### src/rtl/stack_pkg.sv
// Shared types and constants for the hardware LIFO stack and its instruction decoder.
package stack_pkg;

    typedef enum logic [1:0] {
        S_EMPTY  = 2'd0,
        S_ACTIVE = 2'd1,
        S_FULL   = 2'd2
    } stack_state_t;

    // Instruction prefix the write-back mux uses to select stack data.
    localparam logic [6:0] STACK_OPCODE = 7'b1111110;

endpackage

### src/rtl/stack_unit_if.sv
// Command/status bundle between the stack unit and its controller.
interface stack_unit_if #(
    parameter int D_WIDTH = 34,
    parameter int A_WIDTH = 4
);
    logic               push_i;
    logic               pop_i;
    logic               clear_i;
    logic [D_WIDTH-1:0] push_data_i;
    logic [D_WIDTH-1:0] stack_data_o;
    logic [A_WIDTH:0]   count_o;
    logic               empty_o;
    logic               full_o;
    logic               overflow_o;
    logic               underflow_o;

    modport master (
        output push_i, pop_i, clear_i, push_data_i,
        input  stack_data_o, count_o, empty_o, full_o, overflow_o, underflow_o
    );

    modport slave (
        input  push_i, pop_i, clear_i, push_data_i,
        output stack_data_o, count_o, empty_o, full_o, overflow_o, underflow_o
    );
endinterface

### src/rtl/stack_mem.sv
// DEPTH x D_WIDTH register array: one synchronous write port, one combinational read port.
module stack_mem #(
    parameter int D_WIDTH = 34,
    parameter int DEPTH   = 16,
    parameter int A_WIDTH = 4
) (
    input  logic               clk,
    input  logic               we_i,
    input  logic [A_WIDTH-1:0] waddr_i,
    input  logic [D_WIDTH-1:0] wdata_i,
    input  logic [A_WIDTH-1:0] raddr_i,
    output logic [D_WIDTH-1:0] rdata_o
);
    logic [D_WIDTH-1:0] mem_q [DEPTH];

    always_ff @(posedge clk) begin
        if (we_i) mem_q[waddr_i] <= wdata_i;
    end

    assign rdata_o = mem_q[raddr_i];
endmodule

### src/rtl/stack_unit.sv
// LIFO stack with registered top-of-stack, occupancy FSM and sticky overflow/underflow flags.
module stack_unit
    import stack_pkg::*;
#(
    parameter int D_WIDTH = 34,
    parameter int DEPTH   = 16,
    parameter int A_WIDTH = 4
) (
    input  logic         clk,
    input  logic         rst,
    stack_unit_if.slave  bus
);
    localparam logic [A_WIDTH:0]   CNT_ONE  = (A_WIDTH+1)'(1);
    localparam logic [A_WIDTH:0]   CNT_LAST = (A_WIDTH+1)'(DEPTH-1);
    localparam logic [A_WIDTH-1:0] IDX_ONE  = A_WIDTH'(1);
    localparam logic [A_WIDTH-1:0] IDX_TWO  = A_WIDTH'(2);

    stack_state_t       state_q, state_d;
    logic [A_WIDTH:0]   count_q, count_d;
    logic [D_WIDTH-1:0] tos_q, tos_d;
    logic               ovf_q, ovf_d;
    logic               unf_q, unf_d;

    logic               mem_we;
    logic [A_WIDTH-1:0] mem_waddr;
    logic [A_WIDTH-1:0] mem_raddr;
    logic [D_WIDTH-1:0] mem_rdata;

    stack_mem #(
        .D_WIDTH (D_WIDTH),
        .DEPTH   (DEPTH),
        .A_WIDTH (A_WIDTH)
    ) u_mem (
        .clk     (clk),
        .we_i    (mem_we),
        .waddr_i (mem_waddr),
        .wdata_i (bus.push_data_i),
        .raddr_i (mem_raddr),
        .rdata_o (mem_rdata)
    );

    // Entry just below the current top; low bits wrap harmlessly when count == DEPTH.
    assign mem_raddr = count_q[A_WIDTH-1:0] - IDX_TWO;

    always_comb begin
        state_d   = state_q;
        count_d   = count_q;
        tos_d     = tos_q;
        ovf_d     = ovf_q;
        unf_d     = unf_q;
        mem_we    = 1'b0;
        mem_waddr = count_q[A_WIDTH-1:0];

        if (bus.clear_i) begin
            state_d = S_EMPTY;
            count_d = '0;
            tos_d   = '0;
            ovf_d   = 1'b0;
            unf_d   = 1'b0;
        end else if (bus.push_i && bus.pop_i && state_q != S_EMPTY) begin
            // Replace top in place: occupancy and state are unchanged.
            mem_we    = 1'b1;
            mem_waddr = count_q[A_WIDTH-1:0] - IDX_ONE;
            tos_d     = bus.push_data_i;
        end else if (bus.push_i) begin
            if (state_q == S_FULL) begin
                ovf_d = 1'b1;
            end else begin
                mem_we  = 1'b1;
                tos_d   = bus.push_data_i;
                count_d = count_q + CNT_ONE;
                state_d = (count_q == CNT_LAST) ? S_FULL : S_ACTIVE;
            end
        end else if (bus.pop_i) begin
            if (state_q == S_EMPTY) begin
                unf_d = 1'b1;
            end else if (count_q == CNT_ONE) begin
                count_d = '0;
                tos_d   = '0;
                state_d = S_EMPTY;
            end else begin
                count_d = count_q - CNT_ONE;
                tos_d   = mem_rdata;
                state_d = S_ACTIVE;
            end
        end
    end

    always_ff @(posedge clk or posedge rst) begin
        if (rst) begin
            state_q <= S_EMPTY;
            count_q <= '0;
            tos_q   <= '0;
            ovf_q   <= 1'b0;
            unf_q   <= 1'b0;
        end else begin
            state_q <= state_d;
            count_q <= count_d;
            tos_q   <= tos_d;
            ovf_q   <= ovf_d;
            unf_q   <= unf_d;
        end
    end

    assign bus.stack_data_o = tos_q;
    assign bus.count_o      = count_q;
    assign bus.empty_o      = (state_q == S_EMPTY);
    assign bus.full_o       = (state_q == S_FULL);
    assign bus.overflow_o   = ovf_q;
    assign bus.underflow_o  = unf_q;
endmodule
### src/flat_wrapper.sv
// flat-port wrapper written by rule: the top's interface ports become plain ports
module stack_unit_flat import stack_pkg::*;
#(
    parameter int D_WIDTH = 34,
    parameter int DEPTH   = 16,
    parameter int A_WIDTH = 4
)
  (clk, rst, bus_push_i, bus_pop_i, bus_clear_i, bus_push_data_i, bus_stack_data_o, bus_count_o, bus_empty_o, bus_full_o, bus_overflow_o, bus_underflow_o);
  stack_unit_if #(.D_WIDTH(D_WIDTH), .A_WIDTH(A_WIDTH)) bus_i ();
  input  logic clk;
  input  logic rst;
  input wire logic [$bits(bus_i.push_i)-1:0] bus_push_i;
  input wire logic [$bits(bus_i.pop_i)-1:0] bus_pop_i;
  input wire logic [$bits(bus_i.clear_i)-1:0] bus_clear_i;
  input wire logic [$bits(bus_i.push_data_i)-1:0] bus_push_data_i;
  output wire logic [$bits(bus_i.stack_data_o)-1:0] bus_stack_data_o;
  output wire logic [$bits(bus_i.count_o)-1:0] bus_count_o;
  output wire logic [$bits(bus_i.empty_o)-1:0] bus_empty_o;
  output wire logic [$bits(bus_i.full_o)-1:0] bus_full_o;
  output wire logic [$bits(bus_i.overflow_o)-1:0] bus_overflow_o;
  output wire logic [$bits(bus_i.underflow_o)-1:0] bus_underflow_o;
  assign bus_i.push_i = bus_push_i;
  assign bus_i.pop_i = bus_pop_i;
  assign bus_i.clear_i = bus_clear_i;
  assign bus_i.push_data_i = bus_push_data_i;
  assign bus_stack_data_o = bus_i.stack_data_o;
  assign bus_count_o = bus_i.count_o;
  assign bus_empty_o = bus_i.empty_o;
  assign bus_full_o = bus_i.full_o;
  assign bus_overflow_o = bus_i.overflow_o;
  assign bus_underflow_o = bus_i.underflow_o;
  stack_unit #(.D_WIDTH(D_WIDTH), .DEPTH(DEPTH), .A_WIDTH(A_WIDTH)) u_core (.clk(clk), .rst(rst), .bus(bus_i));
endmodule
### config.mk
export PLATFORM = asap7
export DESIGN_NAME = stack_unit_flat
export DESIGN_NICKNAME = d
export VERILOG_FILES = /design/src/rtl/stack_pkg.sv /design/src/rtl/stack_unit_if.sv /design/src/rtl/stack_mem.sv /design/src/rtl/stack_unit.sv /design/src/flat_wrapper.sv
export SDC_FILE = /design/constraint.sdc
export NUM_CORES = 1
export LEC_CHECK = 0
export BUFFER_PORTS_ARGS = -buffer_cell BUFx2_ASAP7_75t_R
export CORE_MARGIN = 2
export CORE_UTILIZATION = 40
export CORNER = WC
export DETAILED_ROUTE_END_ITERATION = 6
export GPL_ROUTABILITY_DRIVEN = 0
export PLACE_DENSITY_LB_ADDON = 0.3
export SLEW_MARGIN = 30
export SYNTH_ARGS = -nofsm -noshare
export SYNTH_HDL_FRONTEND = slang
export SYNTH_SLANG_ARGS = --single-unit
export TNS_END_PERCENT = 5
### constraint.sdc
# times in ps, capacitances in fF
create_clock -name clk -period 660 [get_ports clk]
set_clock_uncertainty 10 [all_clocks]
set_input_delay 132 -clock clk [delete_from_list [all_inputs] [get_ports clk]]
set_output_delay 132 -clock clk [all_outputs]
set_load 5 [all_outputs]
# --- Word-level counts from Yosys, hierarchy flattened ---
# Memories as Yosys holds them, arrays and structs flattened.
# Index checks and enable logic that the tools add are counted.
op_classes:
  add_sub_neg: 4
  n_mux: 39
  eq_ne: 9
  reduce_logical: 14
op_table:
  columns: ["operator", "n"]
  rows:
  - ["2-to-1 mux 34 bit", 7]
  - ["2-to-1 mux 5 bit", 7]
  - ["2-to-1 mux 1 bit", 16]
  - ["2-to-1 mux 2 bit", 7]
  - ["nonzero test 2 bit", 5]
  - ["2-to-1 mux 4 bit", 2]
  - ["!= test 4 x 3 -> 1 bit, second input constant", 2]
  - ["AND reduction 4 bit", 2]
  - ["!= test 3 bit, second input constant", 2]
  - ["AND reduction 3 bit", 2]
  - ["adder 5 x 1 -> 5 bit, second input constant", 1]
  - ["equality test 5 x 1 -> 1 bit, second input constant", 1]
  - ["equality test 5 x 4 -> 1 bit, second input constant", 1]
  - ["subtractor 5 x 1 -> 5 bit, second input constant", 1]
  - ["nonzero test 4 bit", 1]
  - ["subtractor 4 x 1 -> 4 bit, second input constant", 1]
  - ["subtractor 4 x 2 -> 4 bit, second input constant", 1]
  - ["nonzero test 3 bit", 1]
  - ["equality test 2 bit, second input constant", 1]
  - ["logical AND 1 bit", 2]
  - ["logical NOT 2 bit", 1]
  - ["!= test 2 x 1 -> 1 bit, second input constant", 1]
  - ["!= test 2 bit, second input constant", 1]
word_totals:
  mem_count: 1
  wordCells: 72
  reg_bits: 43
  inputBits: 39
  output_inout_bits: 43
  mem_bits_rw: 544
mem_list:
  columns: ["name", "depth", "width", "rd", "rd_ports_with_merged_regs", "write_ports", "line_no", "source"]
  rows:
  - ["u_core.u_mem.mem_q", 16, 34, 1, 0, 1, "stack_mem.sv:14", "logic [D_WIDTH-1:0] mem_q [DEPTH];"]

# --- Longest topological paths before layout ---
# Gate-level depths: netlist of run 1.
# An unclocked memory read counts as a cell.
depth:
  word_depth: 8
  depth_mapped: 9

# --- By module ---
# A second synthesis of run 1 with hierarchy kept.
hier_totals:
  cells_unflattened: 3156
  area_unflattened_um2: 407.628
modules_own_cells:
  columns: ["mod", "area_each_um2", "instances", "seq_area_each_um2", "cells_per_inst"]
  rows:
  - ["stack_mem", 365.871, 1, 158.630, 2839]
  - ["stack_unit", 41.757, 1, 16.300, 317]

# --- Worst setup path after synthesis of run 1 ---
# OpenSTA, ideal clock, no wires.
synth_timing:
  kind: "register to register"
  from: "register u_core.state_q[1]"
  to: "memory u_core.u_mem.mem_q[8][17]"
  slack_ps: 140.0
  stages_incl_launch_ff: 9
  synth_period_minus_slack_ps: 520.0
  arrival_time_ps: 481.7
  path_cell_list: "DFFASRHQNx1 -> NAND2x2 -> AND4x2 -> XNOR2x1 -> OR5x1 -> BUFx2 -> BUFx2 -> NAND2x1 -> OA21x2"
synth_between:
  elab_chain_cells: 7
  word_cells_on_any_way: 11
  classes_between: "1 x eq/ne; 8 x mux; 2 x reduce/logical"
synth_lines:
  columns: ["item", "line_no", "source"]
  rows:
  - ["from (decl)", "stack_unit.sv:18", "stack_state_t state_q, state_d;"]
  - ["from (signal assigned)", "stack_unit.sv:97", "state_q <= state_d;"]
  - ["equality test 2 bit", "stack_unit.sv:66", "if (state_q == S_FULL) begin"]
  - ["2-to-1 mux 1 bit", "stack_unit.sv:66", null]
  - ["2-to-1 mux 1 bit", "stack_unit.sv:65", "end else if (bus.push_i) begin"]
  - ["2-to-1 mux 1 bit", "stack_unit.sv:60", "end else if (bus.push_i && bus.pop_i && state_q != S_EMPTY) begin"]
  - ["2-to-1 mux 1 bit", "stack_unit.sv:54", "if (bus.clear_i) begin"]
  - ["2-to-1 mux 1 bit", "stack_mem.sv:17", "if (we_i) mem_q[waddr_i] <= wdata_i;"]
  - ["2-to-1 mux 1 bit (implied by the code)", "stack_mem.sv:17", null]
  - ["to (decl)", "stack_mem.sv:14", null]
# Several ways; a longest one is shown, not always the timed one.

# --- Worst setup path in the final report of run 1 ---
layout_timing:
  from: "register u_core.count_q[1] (netlist: u_core.bus.count_o[1])"
  to: "memory u_core.u_mem.mem_q[6][24]"
layout_between:
  elab_chain_cells: 3
layout_lines:
  columns: ["item", "line_no", "source"]
  rows:
  - ["from (decl)", "stack_unit.sv:19", "logic [A_WIDTH:0] count_q, count_d;"]
  - ["from (signal assigned)", "stack_unit.sv:98", "count_q <= count_d;"]
  - ["subtractor 4 x 1 -> 4 bit", "stack_unit.sv:63", "mem_waddr = count_q[A_WIDTH-1:0] - IDX_ONE;"]
  - ["2-to-1 mux 4 bit", "stack_unit.sv:60", null]
  - ["2-to-1 mux 4 bit (*)", "stack_unit.sv:54", null]
# Mark *: on every way between the ends. The rest lies on a longest branch, timed or not.

==> flow_summary.html, run 1 <==
<table>
<tr><th>Metric</th><th>Value</th></tr>
<tr><th colspan="2">Status</th></tr>
<tr><td>Result of the run</td><td>finished clean</td></tr>
<tr><th colspan="2">STA</th></tr>
<tr><td>Final critical path time including I/O delays and setup</td><td>~610 ps</td></tr>
<tr><td>Transition time at the pin with the least slew margin</td><td>about 200 ps</td></tr>
<tr><td>Period utilization</td><td>0.919</td></tr>
<tr><td>Highest Clock Rate</td><td>around 1600 MHz</td></tr>
<tr><td>Total count of hold-check failures in the final report</td><td>0</td></tr>
<tr><td>Relative slew slack</td><td>0.364</td></tr>
<tr><td>Final setup vio count</td><td>0</td></tr>
<tr><td>Final Max Tran Viols</td><td>0</td></tr>
<tr><td>Total negative slack</td><td>0 ps</td></tr>
<tr><td>Setup repair after global routing missed its margin</td><td>false</td></tr>
<tr><th colspan="2">Setup path</th></tr>
<tr><td>R2r worst-path depth</td><td>7</td></tr>
<tr><td>Library cell appearing most often on the critical path</td><td>BUFx2_ASAP7_75t_R</td></tr>
<tr><td>R2r startpoint</td><td>u_core.bus.count_o[1]</td></tr>
<tr><td>Arrival time of data at the critical path endpoint</td><td>slightly above 700 ps</td></tr>
<tr><td>WP buf/inv</td><td>3</td></tr>
<tr><td>Flop2flop setup slack</td><td>roughly 54 ps</td></tr>
<tr><td>Crit path max-delay cell type</td><td>DFFASRHQNx1_ASAP7_75t_R</td></tr>
<tr><td>Nature of the critical path endpoint</td><td>flop</td></tr>
<tr><td>Worst Path Max Fanout</td><td>44</td></tr>
<tr><td>Reg-to-reg endpoint</td><td>u_core.u_mem.mem_q[6][24]</td></tr>
<tr><td>Category of the most critical setup path</td><td>flop to flop</td></tr>
<tr><td>Worst path cell trace</td><td>BUFx2 &gt; NOR2x2 &gt; BUFx2 &gt; AND4x1 &gt; BUFx6f &gt; NOR2x1 &gt; AO21x2</td></tr>
<tr><td>CP startpoint kind</td><td>flop</td></tr>
<tr><td>Crit path max-delay family</td><td>buffers and inverters</td></tr>
<tr><td>Worst path max stage delay</td><td>about 140 ps</td></tr>
<tr><td>Required time of the critical path</td><td>approximately 770 ps</td></tr>
<tr><th colspan="2">Floorplan</th></tr>
<tr><td>Vertical die dimension</td><td>roughly 36 um</td></tr>
<tr><td>Placement Rows</td><td>116</td></tr>
<tr><td>Core Footprint</td><td>988 um2</td></tr>
<tr><td>Effective utilization at floorplan</td><td>0.405</td></tr>
<tr><td>Top-Level Pins</td><td>82</td></tr>
<tr><td>Die width</td><td>35.6 um</td></tr>
<tr><td>Die area</td><td>1270 um2</td></tr>
<tr><th colspan="2">Yosys</th></tr>
<tr><td>Main flop type after synthesis</td><td>DFFHQNx1_ASAP7_75t_R</td></tr>
<tr><td>Most area-consuming cells after synthesis</td><td>DFFHQNx1_ASAP7_75t_R 40%, NAND2x1_ASAP7_75t_R 11%, OA211x2_ASAP7_75t_R 8.0%, NOR2x1_ASAP7_75t_R 6.9%, OA21x2_ASAP7_75t_R 6.1%</td></tr>
<tr><td>Number of library cell types mapped by synthesis</td><td>40</td></tr>
<tr><td>Post-Syn Instances</td><td>just over 3000</td></tr>
<tr><td>Proportion of synthesized flip-flops having asynchronous set or reset</td><td>0.0733</td></tr>
<tr><td>Average cell area after synthesis</td><td>between 0.1 and 0.15 um2</td></tr>
<tr><td>Sequential share of the synthesized area</td><td>0.437</td></tr>
<tr><td>Post-synth top area share</td><td>0.396</td></tr>
<tr><td>Yosys Warn Count</td><td>1</td></tr>
<tr><td>Biggest area consumer among synthesized cells</td><td>DFFHQNx1_ASAP7_75t_R</td></tr>
<tr><td>Number of flip-flops and latches in the synthesized netlist</td><td>around 590</td></tr>
<tr><td>Area of the mapped netlist</td><td>400 um2</td></tr>
<tr><th colspan="2">Cells and area</th></tr>
<tr><td>Layout Cell Area excl Fill</td><td>approximately 410 um2</td></tr>
<tr><td>Number of nets in the layout</td><td>slightly above 3000</td></tr>
<tr><td>Area added between synthesis and finish</td><td>3.04%</td></tr>
<tr><td>Fraction of layout cells with a size suffix above 1</td><td>0.304</td></tr>
<tr><td>Number of filler instances in the final layout</td><td>~4900</td></tr>
<tr><td>Diodes inserted</td><td>0</td></tr>
<tr><th colspan="2">Detailed routing</th></tr>
<tr><td>Iteration-0 DRC count of the detailed router</td><td>561</td></tr>
<tr><td>Antenna viol nets, final</td><td>0</td></tr>
<tr><td>Vias per cell</td><td>slightly below 8</td></tr>
<tr><td>Number of detailed-routing iterations run before antenna repair</td><td>4</td></tr>
<tr><td>Count of unresolved DRC violations after routing</td><td>0</td></tr>
<tr><td>Wire per inst</td><td>roughly 2.6 um</td></tr>
<tr><td>Drt total wl</td><td>a little under 9000 um</td></tr>
<tr><td>Routed length on M2</td><td>3880 um</td></tr>
<tr><td>M3 routed WL</td><td>3940 um</td></tr>
<tr><td>Overall via count from detail_route</td><td>25900</td></tr>
<tr><td>Highest metal layer with signal wires</td><td>M5</td></tr>
<tr><td>WL M4</td><td>around 690 um</td></tr>
<tr><th colspan="2">Power and ir drop</th></tr>
<tr><td>Power Dens Cells</td><td>between 7000 and 8000 nW/um2</td></tr>
<tr><td>Static power due to leakage</td><td>4880 nW</td></tr>
<tr><td>Peak supply drop</td><td>around 3.4 mV</td></tr>
<tr><th colspan="2">Clock network</th></tr>
<tr><td>CTS buffer count</td><td>35</td></tr>
<tr><td>CTS max path bufs</td><td>3</td></tr>
<tr><td>Number of setup buffers added after CTS</td><td>0</td></tr>
<tr><td>Source-to-sink clock delay at the later pin of the worst-skew pair</td><td>around 140 ps</td></tr>
<tr><td>CTS tree</td><td>done</td></tr>
<tr><td>Number of clock sinks</td><td>between 500 and 600</td></tr>
<tr><td>Register clock-pin slew on the reported worst setup and hold paths</td><td>24 ps</td></tr>
<tr><td>Root cell of the clock tree</td><td>BUFx8_ASAP7_75t_R</td></tr>
<tr><td>Deepest level of the CTS H-tree</td><td>2</td></tr>
<tr><th colspan="2">Placed design</th></tr>
<tr><td>Sum of net half-perimeters after detailed placement</td><td>slightly above 5000 um</td></tr>
<tr><td>Port-buffer cells</td><td>81</td></tr>
<tr><td>Placement Cell Area</td><td>a little under 400 um2</td></tr>
<tr><th colspan="2">Flow run</th></tr>
<tr><td>Max cap viols</td><td>0</td></tr>
<tr><th colspan="2">Global route</th></tr>
<tr><td>Wire length of the first global-routing pass</td><td>~13000 um</td></tr>
<tr><td>Via count of the first global-routing pass</td><td>22200</td></tr>
<tr><td>Total global routing overflow</td><td>0</td></tr>
<tr><td>Total global routing track utilization</td><td>0.0794</td></tr>
<tr><td>Pin count of the biggest net entering global routing</td><td>between 60 and 70</td></tr>
<tr><th colspan="2">Worst hold path</th></tr>
<tr><td>Hold Path Stages</td><td>2</td></tr>
<tr><td>Min-Delay Path Class</td><td>input pin to flop</td></tr>
<tr><td>Hold wc startpoint</td><td>bus_clear_i</td></tr>
<tr><td>End of the worst hold path</td><td>u_core.bus.overflow_o</td></tr>
</table>
==> timing repair <==
item                       in CTS  in global routing
hold buffers                    1                  0
setup endpoints to repair       0                  1
hold endpoints to repair        6                  0
resized for setup               0                  0
==> final cells by class <==
class / instances / area [um2] / area share
multi-input cells: 1858 / 183 / 0.443
flip-flops and latches: 587 / 175 / 0.424
repair buffers: 159 / 14.7 / 0.0356
inverters: 321 / 14.5 / 0.0352
clock buffers: 57 / 14.1 / 0.0343
well taps: 291 / 8.49 / 0.0206
tie cells: 43 / 1.88 / 0.00456
clock inverters: 7 / 0.948 / 0.00230
==> state kept, by name, summed over array words and instances (netlist names) <==
register,count
u_core.state_q,2
u_core.u_mem.mem_q,544
u_core.bus.count_o,5
u_core.bus.stack_data_o,34
u_core.bus.overflow_o,1
u_core.bus.underflow_o,1
==> layout by cell type, fill, tap and decap left out, types with 3 or more instances in the layout <==
cell                       n
AO21x1_ASAP7_75t_R       194
OA21x2_ASAP7_75t_R       241
OR5x1_ASAP7_75t_R          3
AO22x1_ASAP7_75t_R        37
INVx1_ASAP7_75t_R        315
XNOR2x2_ASAP7_75t_R        4
NAND2x1_ASAP7_75t_R      510
BUFx16f_ASAP7_75t_R       31
BUFx10_ASAP7_75t_R         6
AO222x2_ASAP7_75t_R       34
TIEHIx1_ASAP7_75t_R       43
DFFASRHQNx1_ASAP7_75t_R   43
OR4x1_ASAP7_75t_R         73
BUFx5_ASAP7_75t_R         14
OA211x2_ASAP7_75t_R      276
BUFx6f_ASAP7_75t_R        26
AND4x1_ASAP7_75t_R         7
AO21x2_ASAP7_75t_R       119
NOR2x1_ASAP7_75t_R       316
INVx3_ASAP7_75t_R          6
BUFx8_ASAP7_75t_R         10
OR3x1_ASAP7_75t_R          4
DFFHQNx1_ASAP7_75t_R     544
BUFx4f_ASAP7_75t_R         3
AND5x1_ASAP7_75t_R         3
BUFx3_ASAP7_75t_R         15
BUFx2_ASAP7_75t_R        108
AND2x2_ASAP7_75t_R        12
AND3x1_ASAP7_75t_R        10
==> worst register-to-register path: stages (launching register included) <==
cell and delay [ps]:
DFFASRHQNx1_ASAP7_75t_R 139, BUFx2_ASAP7_75t_R 66, NOR2x2_ASAP7_75t_R 52, BUFx2_ASAP7_75t_R 79, AND4x1_ASAP7_75t_R 71, BUFx6f_ASAP7_75t_R 67
NOR2x1_ASAP7_75t_R 65, AO21x2_ASAP7_75t_R 43
==> worst max path at each step <==
stage                                startpoint                          to  slack (ps)  cells past startpoint
after global routing      u_core.bus.count_o[1]   u_core.u_mem.mem_q[6][24]          32                      7
after floorplan               u_core.state_q[1]   u_core.u_mem.mem_q[8][17]         140                      8
after detailed placement            bus_clear_i  u_core.u_mem.mem_q[10][23]          56                      8
final                     u_core.bus.count_o[1]   u_core.u_mem.mem_q[6][24]          54                      7
after CTS                 u_core.bus.count_o[0]              bus_count_o[0]          10                      4
after global placement              bus_clear_i  u_core.u_mem.mem_q[10][23]          56                      8
==> synth_stat cells, types with 54 or more instances <==
| cell | instances |
|---|---|
| DFFHQNx1_ASAP7_75t_R | 544 |
| BUFx3_ASAP7_75t_R | 54 |
| NAND2x1_ASAP7_75t_R | 510 |
| INVx1_ASAP7_75t_R | 316 |
| BUFx6f_ASAP7_75t_R | 57 |
| OA21x2_ASAP7_75t_R | 241 |
| NOR2x1_ASAP7_75t_R | 316 |
| OA211x2_ASAP7_75t_R | 276 |
| BUFx2_ASAP7_75t_R | 141 |
| AO21x1_ASAP7_75t_R | 194 |
| AO21x2_ASAP7_75t_R | 119 |
| OR4x1_ASAP7_75t_R | 73 |
==> per-stage QoR <==
stage	power, mW	hold slack, ps	utilization	setup slack [ps]	instances
6_report	3.02	20.0	0.418	53.7	3323
5_1_grt	3.12	12.4	0.418	32.2	3323
4_1_cts	3.03	9.67	0.418	10.4	3324
3_5_place_dp	2.40	86.2	0.402	55.7	3259
3_3_place_gp	2.39	86.0	0.402	55.6	3257
2_1_floorplan	2.31	84.2	-	140	3082
==> routing by layer <==
layer	GRT usage	vias up
M1	-	9958
M7	0	-
M4	0.0157	103
M3	0.152	1111
M2	0.207	14700
M5	0.0109	0
M6	0	0
==> cells by family (layout without fill, tap and decap cells) <==
| family | Yosys count | after routing | synth area share |
|---|---|---|---|
| AOI/OAI and AO/OA | 908 | 908 | 0.244 |
| xor gates and xnor gates | 7 | 7 | 0.00288 |
| buffers and inverters | 594 | 544 | 0.106 |
| DFF | 587 | 587 | 0.437 |
| other | 1 | 43 | 0.000109 |
| and+or+nand+nor | 943 | 943 | 0.210 |
==> power breakdown <==
part	leakage [nW]	switching, mW	internal, mW	total [mW]
logic	2690	0.368	0.507	0.877
registers	1880	0.191	1.30	1.50
clock network	312	0.296	0.353	0.649
total	4880	0.855	2.16	3.02
Note: power is estimated with default switching activity, not from simulation.
==> inputs of run 2 (changes only) <==
PLACE_DENSITY_LB_ADDON = not set   (was 0.3)
==> run 2 against run 1 <==
Global-route usage rose by 0.18 points. Count of clock-buffer cells in the layout fell by 5. Largest power group unchanged. Setup slack got worse by 17 ps. Critical path depth did not move. Sequential power barely moved. Wire length rose by 2.6%. Non-clock buffer count rose by 9. Critical path type unchanged.
==> flow_summary.html, run 2 (synthesis gave the netlist of run 1 again) <==
<table>
<tr><th>Metric</th><th>Value</th></tr>
<tr><th colspan="2">Status</th></tr>
<tr><td>Result of the run</td><td>finished clean</td></tr>
<tr><th colspan="2">Detailed routing</th></tr>
<tr><td>WL M4</td><td>827 um</td></tr>
<tr><td>M3 routed WL</td><td>roughly 4100 um</td></tr>
<tr><td>Antenna viol nets, final</td><td>0</td></tr>
<tr><td>Wire per inst</td><td>2.67 um</td></tr>
<tr><td>Routed length on M2</td><td>about 3800 um</td></tr>
<tr><td>Count of unresolved DRC violations after routing</td><td>0</td></tr>
<tr><td>Number of detailed-routing iterations run before antenna repair</td><td>4</td></tr>
<tr><td>Overall via count from detail_route</td><td>26300</td></tr>
<tr><td>Vias per cell</td><td>7.89</td></tr>
<tr><td>Iteration-0 DRC count of the detailed router</td><td>652</td></tr>
<tr><td>Drt total wl</td><td>~8900 um</td></tr>
<tr><th colspan="2">Setup path</th></tr>
<tr><td>Depth of the critical timing path with buffers and inverters included</td><td>7</td></tr>
<tr><td>Flop2flop setup slack</td><td>roughly 36 ps</td></tr>
<tr><td>Worst path max stage delay</td><td>roughly 150 ps</td></tr>
<tr><td>WP buf/inv</td><td>2</td></tr>
<tr><td>Arrival time of data at the critical path endpoint</td><td>730 ps</td></tr>
<tr><td>Crit path max-delay cell type</td><td>DFFASRHQNx1_ASAP7_75t_R</td></tr>
<tr><td>R2r worst-path depth</td><td>7</td></tr>
<tr><td>R2r startpoint</td><td>u_core.bus.count_o[1]</td></tr>
<tr><td>Origin of the worst setup path</td><td>u_core.bus.count_o[1]</td></tr>
<tr><td>Required time of the critical path</td><td>around 770 ps</td></tr>
<tr><td>Nature of the critical path endpoint</td><td>flop</td></tr>
<tr><td>Crit path max-delay family</td><td>compound AO/OA/AOI/OAI gates</td></tr>
<tr><td>Worst Path Max Fanout</td><td>32</td></tr>
<tr><td>Category of the most critical setup path</td><td>flop to flop</td></tr>
<tr><td>Worst path cell trace</td><td>BUFx2 &gt; AND2x2 &gt; BUFx3 &gt; OA211x2 &gt; OR4x1 &gt; AO22x1 &gt; AO222x2</td></tr>
<tr><td>CP startpoint kind</td><td>flop</td></tr>
<tr><th colspan="2">Worst hold path</th></tr>
<tr><td>Hold Path Stages</td><td>2</td></tr>
<tr><td>Hold wc startpoint</td><td>bus_clear_i</td></tr>
<tr><td>Min-Delay Path Class</td><td>input pin to flop</td></tr>
<tr><th colspan="2">STA</th></tr>
<tr><td>Highest Clock Rate</td><td>around 1600 MHz</td></tr>
<tr><td>Min setup slack post-route</td><td>approximately 36 ps</td></tr>
<tr><td>Final setup vio count</td><td>0</td></tr>
<tr><td>Period utilization</td><td>0.945</td></tr>
<tr><td>Total negative slack</td><td>0 ps</td></tr>
<tr><td>Final Max Tran Viols</td><td>0</td></tr>
<tr><td>Relative slew slack</td><td>0.348</td></tr>
<tr><td>Setup repair after global routing missed its margin</td><td>false</td></tr>
<tr><td>Total count of hold-check failures in the final report</td><td>0</td></tr>
<tr><td>Transition time at the pin with the least slew margin</td><td>~210 ps</td></tr>
<tr><td>Final critical path time including I/O delays and setup</td><td>a little over 600 ps</td></tr>
<tr><th colspan="2">Clock network</th></tr>
<tr><td>CTS max path bufs</td><td>3</td></tr>
<tr><td>Number of setup buffers added after CTS</td><td>0</td></tr>
<tr><td>Register clock-pin slew on the reported worst setup and hold paths</td><td>24 ps</td></tr>
<tr><td>Source-to-sink clock delay at the later pin of the worst-skew pair</td><td>140 ps</td></tr>
<tr><td>Number of clock sinks</td><td>587</td></tr>
<tr><td>Hold Buf Count CTS</td><td>0</td></tr>
<tr><td>CTS buffer count</td><td>35</td></tr>
<tr><td>CTS tree</td><td>done</td></tr>
<tr><td>Deepest level of the CTS H-tree</td><td>2</td></tr>
<tr><td>Quantity of gates resized following cts</td><td>0</td></tr>
<tr><td>Root cell of the clock tree</td><td>BUFx8_ASAP7_75t_R</td></tr>
<tr><th colspan="2">Cells and area</th></tr>
<tr><td>Most flops, register</td><td>u_core.u_mem.mem_q</td></tr>
<tr><td>Final Core Density</td><td>0.418</td></tr>
<tr><td>Diodes inserted</td><td>0</td></tr>
<tr><td>Number of nets in the layout</td><td>roughly 3100</td></tr>
<tr><td>Highest-count cells in the layout ignoring fill and taps</td><td>544 x DFFHQNx1_ASAP7_75t_R, 510 x NAND2x1_ASAP7_75t_R, 316 x NOR2x1_ASAP7_75t_R, 315 x INVx1_ASAP7_75t_R, 276 x OA211x2_ASAP7_75t_R</td></tr>
<tr><td>Non-filler instance count after layout</td><td>roughly 3300</td></tr>
<tr><td>Area added between synthesis and finish</td><td>3.04%</td></tr>
<tr><td>Flip-flop count of the largest register after layout</td><td>roughly 540</td></tr>
<tr><td>Most common library cell in the layout ignoring fill and taps</td><td>DFFHQNx1_ASAP7_75t_R</td></tr>
<tr><td>Fraction of layout cells with a size suffix above 1</td><td>0.306</td></tr>
<tr><th colspan="2">Power and ir drop</th></tr>
<tr><td>Static power due to leakage</td><td>around 5000 nW</td></tr>
<tr><td>Peak supply drop</td><td>roughly 2.8 mV</td></tr>
<tr><td>Power Dens Cells</td><td>~7300 nW/um2</td></tr>
<tr><td>Power Total</td><td>around 3 mW</td></tr>
<tr><th colspan="2">Global route</th></tr>
<tr><td>Wire length of the first global-routing pass</td><td>between 10000 and 15000 um</td></tr>
<tr><td>Via count of the first global-routing pass</td><td>around 23000</td></tr>
<tr><td>Total global routing track utilization</td><td>0.0812</td></tr>
<tr><td>Pin count of the biggest net entering global routing</td><td>between 60 and 70</td></tr>
<tr><td>Total global routing overflow</td><td>0</td></tr>
<tr><th colspan="2">Placed design</th></tr>
<tr><td>Placed Cells incl. Taps</td><td>around 3300</td></tr>
<tr><td>Port-buffer cells</td><td>81</td></tr>
<tr><td>Worst Setup Slack post-DPL</td><td>around 58 ps</td></tr>
<tr><td>Sum of net half-perimeters after detailed placement</td><td>about 5200 um</td></tr>
<tr><th colspan="2">Floorplan</th></tr>
<tr><td>Die area</td><td>~1300 um2</td></tr>
<tr><td>Effective utilization at floorplan</td><td>0.405</td></tr>
<tr><td>Placement Rows</td><td>~120</td></tr>
<tr><td>Top-Level Pins</td><td>82</td></tr>
<tr><td>Die width</td><td>~36 um</td></tr>
<tr><td>Vertical die dimension</td><td>~36 um</td></tr>
<tr><td>Core Footprint</td><td>988 um2</td></tr>
<tr><th colspan="2">Flow run</th></tr>
<tr><td>Max cap viols</td><td>0</td></tr>
</table>
[run 2: final timing paths]
| check | end |
|---|---|
| min in group asynchronous | u_core.bus.stack_data_o[10] |
| hold / removal | u_core.bus.overflow_o |
| setup / recovery | u_core.bus.stack_data_o[31] |
| setup reg to reg | u_core.bus.stack_data_o[31] |
| hold reg to reg | u_core.u_mem.mem_q[7][1] |
| max in group asynchronous | u_core.bus.stack_data_o[23] |
[run 2: layout make-up]
cell class | instances | area [um2]
clock inverters | 11 | 1.87
tie cells | 43 | 1.88
repair buffers | 168 | 14.9
fillers | 4671 | 575
clock buffers | 52 | 13.2
multi-input cells | 1858 | 183
well taps | 291 | 8.49
flip-flops and latches | 587 | 175
inverters | 321 | 14.3
[run 2: metrics by stage]
stage	cell area, um2	hold WS, ps
finish	412	21.2
global placement	397	86.5
floorplan	402	84.2
CTS	412	13.1
detailed placement	397	87.0
global route	412	14.4
[run 2: layer usage]
| layer | GRT usage | share of wire | vias up |
|---|---|---|---|
| M4 | 0.0184 | 0.093 | 125 |
| M1 | - | - | 9974 |
| M5 | 0.0113 | 0.017 | 0 |
| M2 | 0.205 | 0.43 | 14800 |
| M7 | 0 | 0 | - |
| M3 | 0.159 | 0.46 | 1362 |
| M6 | 0 | 0 | 0 |
[run 2: where the power goes]
group | internal (mW) | switching (mW)
Clock | 0.335 | 0.300
Combinational | 0.506 | 0.373
Sequential | 1.30 | 0.194
Total | 2.14 | 0.867
==> inputs of run 3 (changes only) <==
CAP_MARGIN = 0   (was not set)
CTS_BUF_LIST = BUFx16f_ASAP7_75t_R   (was not set)
==> run 3 against run 2 <==
Via count shrank 0.46%. Worst hold slack better by 3.5 ps. Sequential power about the same. Maximum frequency rose by 0.93%. Wire length barely moved. Flip-flop and latch count is the same. Sequential share of layout area rose by 0.062 points. Non-clock buffer count fell by 1. Global-route usage is essentially flat.
==> flow_summary.html, run 3 (synthesis gave the netlist of run 1 again) <==
<table>
<tr><th>Metric</th><th>Value</th></tr>
<tr><th colspan="2">STA</th></tr>
<tr><td>Worst Hold Slack</td><td>approximately 25 ps</td></tr>
<tr><td>Final Max Tran Viols</td><td>0</td></tr>
<tr><td>Total negative slack</td><td>0 ps</td></tr>
<tr><td>Final critical path time including I/O delays and setup</td><td>~600 ps</td></tr>
<tr><td>Setup repair after global routing missed its margin</td><td>false</td></tr>
<tr><td>Total count of hold-check failures in the final report</td><td>0</td></tr>
<tr><td>Transition time at the pin with the least slew margin</td><td>around 210 ps</td></tr>
<tr><td>Period utilization</td><td>0.936</td></tr>
<tr><td>Relative slew slack</td><td>0.344</td></tr>
<tr><td>Final setup vio count</td><td>0</td></tr>
<tr><td>Highest Clock Rate</td><td>about 1600 MHz</td></tr>
<tr><th colspan="2">Setup path</th></tr>
<tr><td>CP startpoint kind</td><td>flop</td></tr>
<tr><td>Nature of the critical path endpoint</td><td>flop</td></tr>
<tr><td>Origin of the worst setup path</td><td>u_core.bus.count_o[1]</td></tr>
<tr><td>Worst Path Max Fanout</td><td>32</td></tr>
<tr><td>Required time of the critical path</td><td>~740 ps</td></tr>
<tr><td>Arrival time of data at the critical path endpoint</td><td>700 ps</td></tr>
<tr><td>Category of the most critical setup path</td><td>flop to flop</td></tr>
<tr><td>R2r startpoint</td><td>u_core.bus.count_o[1]</td></tr>
<tr><th colspan="2">Floorplan</th></tr>
<tr><td>Core Footprint</td><td>988 um2</td></tr>
<tr><td>Die width</td><td>approximately 36 um</td></tr>
<tr><td>Die area</td><td>1270 um2</td></tr>
<tr><td>Effective utilization at floorplan</td><td>0.405</td></tr>
<tr><td>Placement Rows</td><td>roughly 120</td></tr>
<tr><td>Top-Level Pins</td><td>82</td></tr>
<tr><td>Vertical die dimension</td><td>~36 um</td></tr>
<tr><th colspan="2">Clock network</th></tr>
<tr><td>CTS tree</td><td>done</td></tr>
<tr><td>Number of setup buffers added after CTS</td><td>0</td></tr>
<tr><td>Number of clock sinks</td><td>587</td></tr>
<tr><td>CTS max path bufs</td><td>3</td></tr>
<tr><td>Quantity of gates resized following cts</td><td>0</td></tr>
<tr><td>Root cell of the clock tree</td><td>BUFx16f_ASAP7_75t_R</td></tr>
<tr><td>Source-to-sink clock delay at the later pin of the worst-skew pair</td><td>about 110 ps</td></tr>
<tr><td>Register clock-pin slew on the reported worst setup and hold paths</td><td>between 20 and 25 ps</td></tr>
<tr><td>Deepest level of the CTS H-tree</td><td>2</td></tr>
<tr><td>CTS buffer count</td><td>35</td></tr>
<tr><td>Hold Buf Count CTS</td><td>0</td></tr>
<tr><th colspan="2">Detailed routing</th></tr>
<tr><td>Overall via count from detail_route</td><td>around 26000</td></tr>
<tr><td>Drt total wl</td><td>between 8000 and 9000 um</td></tr>
<tr><td>Routed length on M2</td><td>between 3000 and 4000 um</td></tr>
<tr><td>WL M4</td><td>slightly above 800 um</td></tr>
<tr><td>Vias per cell</td><td>about 8</td></tr>
<tr><td>M3 routed WL</td><td>roughly 4000 um</td></tr>
<tr><td>Iteration-0 DRC count of the detailed router</td><td>~600</td></tr>
<tr><td>Wire per inst</td><td>between 2 and 3 um</td></tr>
<tr><td>Antenna viol nets, final</td><td>0</td></tr>
<tr><td>Count of unresolved DRC violations after routing</td><td>0</td></tr>
<tr><td>Number of detailed-routing iterations run before antenna repair</td><td>4</td></tr>
<tr><th colspan="2">Cells and area</th></tr>
<tr><td>Number of filler instances in the final layout</td><td>4690</td></tr>
<tr><td>Most flops, register</td><td>u_core.u_mem.mem_q</td></tr>
<tr><td>Most common library cell in the layout ignoring fill and taps</td><td>DFFHQNx1_ASAP7_75t_R</td></tr>
<tr><td>Fraction of layout cells with a size suffix above 1</td><td>0.303</td></tr>
<tr><td>Flip-flop count of the largest register after layout</td><td>~540</td></tr>
<tr><td>Diodes inserted</td><td>0</td></tr>
<tr><td>Layout Cell Area excl Fill</td><td>412 um2</td></tr>
<tr><td>Area added between synthesis and finish</td><td>2.89%</td></tr>
<tr><td>Highest-count cells in the layout ignoring fill and taps</td><td>544 x DFFHQNx1_ASAP7_75t_R, 510 x NAND2x1_ASAP7_75t_R, 322 x INVx1_ASAP7_75t_R, 316 x NOR2x1_ASAP7_75t_R, 276 x OA211x2_ASAP7_75t_R</td></tr>
<tr><td>Final Core Density</td><td>0.417</td></tr>
<tr><td>Number of nets in the layout</td><td>just over 3000</td></tr>
<tr><th colspan="2">Global route</th></tr>
<tr><td>Pin count of the biggest net entering global routing</td><td>slightly below 70</td></tr>
<tr><td>Via count of the first global-routing pass</td><td>~23000</td></tr>
<tr><td>Total global routing overflow</td><td>0</td></tr>
<tr><td>Wire length of the first global-routing pass</td><td>about 13000 um</td></tr>
<tr><td>Total global routing track utilization</td><td>0.0811</td></tr>
<tr><th colspan="2">Placed design</th></tr>
<tr><td>Sum of net half-perimeters after detailed placement</td><td>5230 um</td></tr>
<tr><td>Port-buffer cells</td><td>81</td></tr>
<tr><td>Placement Cell Area</td><td>around 400 um2</td></tr>
<tr><th colspan="2">Power and ir drop</th></tr>
<tr><td>Static power due to leakage</td><td>between 4000 and 5000 nW</td></tr>
<tr><td>Peak supply drop</td><td>2.85 mV</td></tr>
<tr><td>Power Dens Cells</td><td>~7300 nW/um2</td></tr>
<tr><th colspan="2">Worst hold path</th></tr>
<tr><td>Min-Delay Path Class</td><td>input pin to async pin</td></tr>
<tr><th colspan="2">Status</th></tr>
<tr><td>Result of the run</td><td>finished clean</td></tr>
<tr><th colspan="2">Flow run</th></tr>
<tr><td>Max cap viols</td><td>0</td></tr>
</table>
==> run 3: path summary, 6_finish.rpt <==
| path | end | slack, ps | depth (start not counted) |
|---|---|---|---|
| worst max-delay path | u_core.bus.stack_data_o[31] | 42 | 7 |
| worst min-delay path | u_core.bus.stack_data_o[7] | 25 | 2 |
| worst max register to register | u_core.bus.stack_data_o[31] | 42 | 7 |
| worst min register to register | u_core.u_mem.mem_q[7][1] | 87 | 2 |
| max in group asynchronous | u_core.bus.stack_data_o[26] | 495 | 4 |
| min in group clk | u_core.bus.overflow_o | 49 | 2 |
==> run 3: metrics by stage <==
stage	instances	power (mW)	setup WS [ps]
after floorplan	3082	2.31	140
after global placement	3265	2.39	62.3
after detailed placement	3265	2.40	57.8
after CTS	3328	3.01	53.1
after global routing	3330	3.10	34.8
final	3330	3.00	42.1
==> run 3: area by class of cell <==
type	instances	area, um2	area share
multi-input combinational	1858	183	0.444
sequential	587	175	0.425
timing repair buffer	167	14.9	0.0361
inverter	321	14.3	0.0348
clock buffer	37	11.9	0.0288
tap	291	8.49	0.0206
clock inverter	26	2.64	0.00641
tie	43	1.88	0.00457
==> run 3: layer usage <==
| layer | track usage | part of all wire | vias up |
|---|---|---|---|
| M1 | - | - | 9973 |
| M2 | 0.205 | 0.43 | 14700 |
| M3 | 0.159 | 0.46 | 1331 |
| M4 | 0.0183 | 0.092 | 119 |
| M5 | 0.0114 | 0.017 | 0 |
| M6 | 0 | 0 | 0 |
| M7 | 0 | 0 | - |
==> run 3: critical path: stages (launching register included) <==
cell and delay (ps):
DFFASRHQNx1_ASAP7_75t_R 146, BUFx2_ASAP7_75t_R 66, AND2x2_ASAP7_75t_R 38, BUFx3_ASAP7_75t_R 67, OA211x2_ASAP7_75t_R 89, OR4x1_ASAP7_75t_R 64, AO22x1_ASAP7_75t_R 43, AO222x2_ASAP7_75t_R 64
==> run 3: power by group <==
| part | internal [mW] | switching (mW) |
|---|---|---|
| sequential | 1.30 | 0.194 |
| clock | 0.316 | 0.304 |
| combinational | 0.506 | 0.373 |
